$ cat src/rtl/mem_req_arb_pkg.sv
// Shared memory-interface codes for the request arbiter: command encodings,
// address/data widths, response tag values and the arbiter's internal enums.
package mem_codes;

    localparam int ADDR_W = 22;
    localparam int DATA_W = 64;

    // Commands written into the memory controller's request FIFO.
    typedef enum logic [1:0] {
        CMD_NOOP    = 2'd0,
        CMD_REFRESH = 2'd1,
        CMD_READ    = 2'd2,
        CMD_WRITE   = 2'd3
    } mem_cmd_e;

    // Destination of an outstanding read, stored in the in-order tag FIFO.
    typedef enum logic {
        TAG_MC   = 1'b0,
        TAG_DISP = 1'b1
    } tag_e;

    // Most recent winner of the fwd/mc round-robin pair.
    typedef enum logic {
        LAST_FWD = 1'b0,
        LAST_MC  = 1'b1
    } last_rw_e;

    // Which requester (if any) owns the request FIFO this cycle.
    typedef enum logic [2:0] {
        GNT_NONE,
        GNT_REFRESH,
        GNT_DISP,
        GNT_FWD,
        GNT_MC
    } grant_e;

endpackage

$ cat src/rtl/mem_req_arb_tag_fifo.sv
// tag_fifo: 1-bit wide, DEPTH deep synchronous FIFO holding the destination
// of each outstanding read in issue order. DEPTH must be a power of two >= 2.
module tag_fifo #(
    parameter int DEPTH = 16
) (
    input  logic                   clk,
    input  logic                   rst,
    input  logic                   push,
    input  logic                   push_tag,
    input  logic                   pop,
    output logic                   head_tag,
    output logic [$clog2(DEPTH):0] count,
    output logic                   full,
    output logic                   empty
);

    localparam int PTR_W = $clog2(DEPTH);
    localparam int CNT_W = PTR_W + 1;

    logic [DEPTH-1:0] tags;
    logic [PTR_W-1:0] wr_ptr;
    logic [PTR_W-1:0] rd_ptr;
    logic             do_push;
    logic             do_pop;

    assign full     = (count == CNT_W'(DEPTH));
    assign empty    = (count == '0);
    assign do_push  = push && !full;
    assign do_pop   = pop && !empty;
    assign head_tag = tags[rd_ptr];

    // Pointer and occupancy bookkeeping; a simultaneous push and pop leaves count unchanged.
    always_ff @(posedge clk) begin
        // NOTE: state registers use non-blocking (<=) so every flop samples pre-edge values.
        if (!rst) begin
            wr_ptr <= '0;
            rd_ptr <= '0;
            count  <= '0;
        end else begin
            if (do_push) wr_ptr <= wr_ptr + PTR_W'(1);
            if (do_pop)  rd_ptr <= rd_ptr + PTR_W'(1);
            case ({do_push, do_pop})
                2'b10:   count <= count + CNT_W'(1);
                2'b01:   count <= count - CNT_W'(1);
                default: count <= count;
            endcase
        end
    end

    // Tag storage, written at the tail on push.
    always_ff @(posedge clk) begin
        // NOTE: storage is deliberately not reset; only the pointers define valid entries.
        if (do_push) tags[wr_ptr] <= push_tag;
    end

endmodule

$ cat src/rtl/mem_req_arb.sv
// mem_req_arb: merges framestore writes, motion-compensation reads, display
// reads and periodic refresh into the memory request FIFO, and routes read
// responses back to their issuing client using an in-order tag FIFO.
// Optional feature: define REFRESH_EN to build the refresh counter and give
// refresh top priority; without it CMD_REFRESH is never issued.
module mem_req_arb
    import mem_codes::*;
#(
    parameter int TAG_DEPTH      = 16,
    parameter int REFRESH_PERIOD = 1560
) (
    input  logic              clk,
    input  logic              rst,
    input  logic              fwd_valid,
    output logic              fwd_ready,
    input  logic [ADDR_W-1:0] fwd_addr,
    input  logic [DATA_W-1:0] fwd_dta,
    input  logic              mc_valid,
    output logic              mc_ready,
    input  logic [ADDR_W-1:0] mc_addr,
    input  logic              disp_valid,
    output logic              disp_ready,
    input  logic [ADDR_W-1:0] disp_addr,
    output logic [1:0]        mem_req_wr_cmd,
    output logic [ADDR_W-1:0] mem_req_wr_addr,
    output logic [DATA_W-1:0] mem_req_wr_dta,
    output logic              mem_req_wr_en,
    input  logic              mem_req_wr_almost_full,
    input  logic [DATA_W-1:0] mem_res_rd_dta,
    output logic              mem_res_rd_en,
    input  logic              mem_res_rd_valid,
    output logic [DATA_W-1:0] mc_res_dta,
    output logic              mc_res_valid,
    input  logic              mc_res_almost_full,
    output logic [DATA_W-1:0] disp_res_dta,
    output logic              disp_res_valid,
    input  logic              disp_res_almost_full,
    output logic              tag_error
);

    grant_e                      grant;
    last_rw_e                    last_rw;
    logic                        refresh_pending;
    logic                        tag_push;
    logic                        tag_push_val;
    logic                        tag_head;
    logic [$clog2(TAG_DEPTH):0]  tag_count;
    logic                        tag_full;
    logic                        tag_empty;

`ifdef REFRESH_EN
    localparam int RC_W = (REFRESH_PERIOD > 1) ? $clog2(REFRESH_PERIOD) : 1;

    logic [RC_W-1:0] refresh_cnt;
    logic            refresh_wrap;

    assign refresh_wrap = (refresh_cnt == RC_W'(REFRESH_PERIOD - 1));

    // Free-running refresh timer; a wrap while a refresh is still pending is absorbed.
    always_ff @(posedge clk) begin
        if (!rst) begin
            refresh_cnt     <= '0;
            refresh_pending <= 1'b0;
        end else begin
            refresh_cnt     <= refresh_wrap ? '0 : refresh_cnt + RC_W'(1);
            refresh_pending <= refresh_wrap || (refresh_pending && (grant != GNT_REFRESH));
        end
    end
`else
    // The period only matters when the refresh timer is built in.
    logic unused_refresh_period;
    assign unused_refresh_period = (REFRESH_PERIOD > 0);
    assign refresh_pending       = 1'b0;
`endif

    // Pick at most one requester: refresh, then disp, then fwd/mc round-robin.
    always_comb begin
        // NOTE: default assigned first so no path through this block can infer a latch.
        grant = GNT_NONE;
        if (rst && !mem_req_wr_almost_full) begin
            if (refresh_pending)
                grant = GNT_REFRESH;
            else if (disp_valid && !tag_full)
                grant = GNT_DISP;
            else if (fwd_valid && mc_valid && !tag_full)
                grant = (last_rw == LAST_MC) ? GNT_FWD : GNT_MC;
            else if (fwd_valid)
                grant = GNT_FWD;
            else if (mc_valid && !tag_full)
                grant = GNT_MC;
        end
    end

    assign fwd_ready    = (grant == GNT_FWD);
    assign mc_ready     = (grant == GNT_MC);
    assign disp_ready   = (grant == GNT_DISP);
    assign tag_push     = (grant == GNT_MC) || (grant == GNT_DISP);
    assign tag_push_val = (grant == GNT_DISP) ? TAG_DISP : TAG_MC;

    // Register the granted request toward the request FIFO and track the round-robin winner.
    always_ff @(posedge clk) begin
        if (!rst) begin
            mem_req_wr_cmd  <= CMD_NOOP;
            mem_req_wr_addr <= '0;
            mem_req_wr_dta  <= '0;
            mem_req_wr_en   <= 1'b0;
            last_rw         <= LAST_MC;
        end else begin
            mem_req_wr_en <= (grant != GNT_NONE);
            case (grant)
                GNT_REFRESH: begin
                    mem_req_wr_cmd  <= CMD_REFRESH;
                    mem_req_wr_addr <= '0;
                    mem_req_wr_dta  <= '0;
                end
                GNT_DISP: begin
                    mem_req_wr_cmd  <= CMD_READ;
                    mem_req_wr_addr <= disp_addr;
                    mem_req_wr_dta  <= '0;
                end
                GNT_FWD: begin
                    mem_req_wr_cmd  <= CMD_WRITE;
                    mem_req_wr_addr <= fwd_addr;
                    mem_req_wr_dta  <= fwd_dta;
                    last_rw         <= LAST_FWD;
                end
                GNT_MC: begin
                    mem_req_wr_cmd  <= CMD_READ;
                    mem_req_wr_addr <= mc_addr;
                    mem_req_wr_dta  <= '0;
                    last_rw         <= LAST_MC;
                end
                default: ;
            endcase
        end
    end

    tag_fifo #(
        .DEPTH    (TAG_DEPTH)
    ) u_tag_fifo (
        .clk      (clk),
        .rst      (rst),
        .push     (tag_push),
        .push_tag (tag_push_val),
        .pop      (mem_res_rd_valid),
        .head_tag (tag_head),
        .count    (tag_count),
        .full     (tag_full),
        .empty    (tag_empty)
    );

    // Pull responses while reads are outstanding and route each to its head-tag client.
    always_ff @(posedge clk) begin
        if (!rst) begin
            mem_res_rd_en  <= 1'b0;
            mc_res_valid   <= 1'b0;
            mc_res_dta     <= '0;
            disp_res_valid <= 1'b0;
            disp_res_dta   <= '0;
            tag_error      <= 1'b0;
        end else begin
            mem_res_rd_en  <= (tag_count != '0) &&
                              !((tag_head == TAG_DISP) ? disp_res_almost_full : mc_res_almost_full);
            mc_res_valid   <= 1'b0;
            disp_res_valid <= 1'b0;
            if (mem_res_rd_valid) begin
                if (tag_empty) begin
                    tag_error <= 1'b1;
                end else if (tag_head == TAG_DISP) begin
                    disp_res_valid <= 1'b1;
                    disp_res_dta   <= mem_res_rd_dta;
                end else begin
                    mc_res_valid <= 1'b1;
                    mc_res_dta   <= mem_res_rd_dta;
                end
            end
        end
    end

endmodule

$ cat config.mk
export PLATFORM = ihp-sg13g2
export DESIGN_NAME = mem_req_arb
export DESIGN_NICKNAME = d
export VERILOG_FILES = /design/src/rtl/mem_req_arb_pkg.sv /design/src/rtl/mem_req_arb_tag_fifo.sv /design/src/rtl/mem_req_arb.sv
export SDC_FILE = /design/constraint.sdc
export NUM_CORES = 1
export LEC_CHECK = 0
export ABC_AREA = 1
export CORE_MARGIN = 20
export CORE_UTILIZATION = 28
export CTS_BUF_LIST = sg13g2_buf_4
export DETAILED_ROUTE_END_ITERATION = 8
export DONT_BUFFER_PORTS = 1
export MAX_ROUTING_LAYER = Metal4
export PLACE_DENSITY = 0.48
export SYNTH_ARGS = -nofsm -noshare
export SYNTH_HDL_FRONTEND = slang
export SYNTH_SLANG_ARGS = --single-unit
$ cat constraint.sdc
create_clock -name clk -period 4.4 [get_ports clk]
set_input_delay 0.88 -clock clk [delete_from_list [all_inputs] [get_ports clk]]
set_output_delay 0.88 -clock clk [all_outputs]
set_load 0.01 [all_outputs]
==> results_dict.tcl <==
set metrics [dict create \
    r2r_cells 11 \
    drv_slew 0 \
    ir_drop_v 0.00299 \
    netlist_instances 1132 \
    worstPathMaxFanout 160 \
    critPathTopFamily "simple AND/OR/NAND/NOR gates" \
    cts_tree "done" \
    finalCritPeriodShare 0.559 \
    powerDensity_mw_per_mm2 269 \
    port-buffer-count 0 \
    hold_end "u_tag_fifo.tags[0]" \
    die_w_um 307 \
    min_path_type "register to register" \
    synth.avg_cell_area_sq_um 17.6 \
    rrSetupSlack_ns 2.19 \
    worstReg2RegEnd "mem_req_wr_addr[18]" \
    cp_num_buf_inv 2 \
    drcViolationCount 0 \
    crit_type "primary input to primary output" \
    tightest_slew_ns 0.369 \
    fp-row-count 69 \
    critPathRequiredTime_ns 3.52 \
    drt_wl_total_um 49400 \
    post-route-min-period_ns 2.46 \
    synthDistinctLibCells 29 \
    drt_pre_antenna_iters 4 \
    synth.area.top_cells "dfrbpq_1 62%, o21ai_1 7.8%, a21oi_1 7.5%" \
    critPathArrivalTime_ns 1.58 \
    multi_input_area_sq_mm 0.00588 \
    n_antenna_cell 0 \
    start_kind "primary input" \
    cts_buffers 57 \
    hpwl_um 39400 \
    taps 0 \
    final_cell_mix "251 x dfrbpq_1, 251 x tiehi, 171 x o21ai_1, 167 x inv_1, 165 x a21oi_1" \
    total_power_uw 6060 \
    first_global_vias 8631 \
    drt_iter0_drc 401 \
    dr_wl_metal3_um 24600 \
    synth_ff_type "dfrbpq_1" \
    crit_chain "inv_2 -> nor2_1 -> inv_1 -> a21oi_2 -> nand2_1 -> nor2_1" \
    critical-path-max-stage-delay_ns 0.29 \
    cts_sinks 251 \
    yosysWarnings 1 \
    crit_slowest_cell "nor2_1" \
    cts.hold.buffers_added 0 \
    wl_metal2_um 24000 \
    yosysTopAreaCell "dfrbpq_1" \
    reg2reg_from "u_tag_fifo.count[0]" \
    gp_congestion 0.816 \
    finalHoldViolCount 0 \
    antenna_found_initial 0 \
    critPathMostFrequentCell "nor2_1" \
    min_path_cells 2 \
    gr-total-overflow 0 \
    synth-seq-area-share 0.618 \
    ctsResizeCount 0 \
    start_util 0.287 \
    root_buffer "buf_4" \
    htree_levels 3 \
    fin_skew_ns 0.0271 \
    mappedNetlistArea_sq_mm 0.0199 \
    num_vias 8525 \
    final-setup-viol-count 0 \
    rsz0062_at_grt "no" \
    leakage_uw 3.00 \
    hold_start "u_tag_fifo.tags[0]" \
    layout.nets 1650 \
    grt_pass1_wl_um 69500 \
    post_drt_wl_per_cell_um 33.5 \
    relSlewSlack 0.853 \
    vias_per_cell 5.79 \
    core_area_sq_mm 0.0695 \
    fin_setup_tns_ns 0 \
    end_kind "primary output" \
    layout-drive-gt1-share 0.0611 \
    max_cap_violations 0 \
    ant_nets 0 \
    ff_latch_area_sq_mm 0.0123 \
    chipHeight_um 307 \
    cts_setup_buffers 0 \
    synthToLayoutAreaGrowth_pct 13.0 \
    grt_usage 0.0924 \
    clk_pin_slew_ns 0.04 \
    metal4_length_um 736 \
    dieArea_sq_mm 0.0940 \
    outcome "completed" \
    grt_max_degree 161 \
    cts_buffer_depth 3 \
    drv_fanout 0 \
    hold_slack_ns 0.291 \
    yosys.area.top_type_share 0.618 \
    max_freq_mhz 407 \
    insertion_delay_ns 0.42 \
    postLayoutCoreUtil 0.324 \
    ios 427 \
    synth-seq-cells 251 \
    nFillCells 4597 \
]
-- cell type report --
class | count | area share
clock buffers | 57 | 0.0368
clock inverters | 28 | 0.00766
inverters | 150 | 0.0369
multi-input cells | 644 | 0.261
flip-flops and latches | 251 | 0.547
tie cells | 251 | 0.0810
repair buffers | 92 | 0.0297
-- cells in the mapped netlist, types with 2 or more instances --
library cell / number
dfrbpq_1: 251
o21ai_1: 171
a21oi_1: 165
inv_1: 146
nor2_1: 85
nand2_1: 70
a22oi_1: 66
buf_1: 41
buf_2: 23
a221oi_1: 20
nand3_1: 18
buf_4: 14
nand2_2: 10
nand2b_1: 9
buf_8: 8
nor3_1: 8
nor2_2: 6
a21oi_2: 3
nor2b_1: 3
xnor2_1: 3
inv_2: 2
inv_4: 2
nor2b_2: 2
-- report_power, final --
| part | total, uW | switching, uW | internal (uW) |
|---|---|---|---|
| registers | 4200 | 413 | 3790 |
| clock network | 1090 | 585 | 499 |
| logic | 769 | 497 | 272 |
| total | 6060 | 1490 | 4560 |
-- how the worst max path moves through the flow --
stage / to / startpoint / slack (ns) / cells past startpoint
finish: fwd_ready / rst / 1.94 / 6
global route: disp_ready / rst / 1.64 / 5
CTS: disp_ready / rst / 1.83 / 5
detailed placement: mem_req_wr_addr[14] / rst / 1.54 / 12
global placement: mem_req_wr_addr[14] / rst / 1.62 / 12
floorplan: fwd_ready / rst / 1.89 / 10
-- flip-flops by register name, indices dropped and copies added (netlist names), 2 cells and up --
signal             flops
u_tag_fifo.count       5
u_tag_fifo.tags       16
mem_req_wr_dta        64
disp_res_dta          64
mem_req_wr_addr       22
u_tag_fifo.wr_ptr      4
u_tag_fifo.rd_ptr      4
mem_req_wr_cmd         2
mc_res_dta            64
-- per-stage QoR --
step,instances,setup slack [ns],instance area [sq um]
global placement,1388,1.62,21500
floorplan,1382,1.89,21700
global route,1473,1.64,22500
CTS,1473,1.83,22500
detailed placement,1388,1.54,21500
finish,1473,1.94,22500
-- tightest hold or removal path, stage by stage, from the launching register on --
cell      delay [ns]
dfrbpq_1        0.18
nand2_1         0.04
o21ai_1         0.04
-- logic make-up (layout without fill, tap and decap cells) --
logic type,Yosys count,in the layout,share of synthesized area
xor gates and xnor gates,4,4,0.00292
DFF,251,251,0.618
AOI/OAI and AO/OA,426,426,0.207
buffers and inverters,236,327,0.0869
and+or+nand+nor,214,214,0.0856
other,1,251,0.000365
-- per-layer routing --
metal | track usage | share of wire | vias up
Metal4 | 0.000227 | 0.015 | 0
Metal5 | - | 0 | -
Metal2 | 0.149 | 0.49 | 4010
Metal3 | 0.120 | 0.50 | 94
Metal1 | - | - | 4421
No activity file was read; power rests on OpenSTA's default activity.
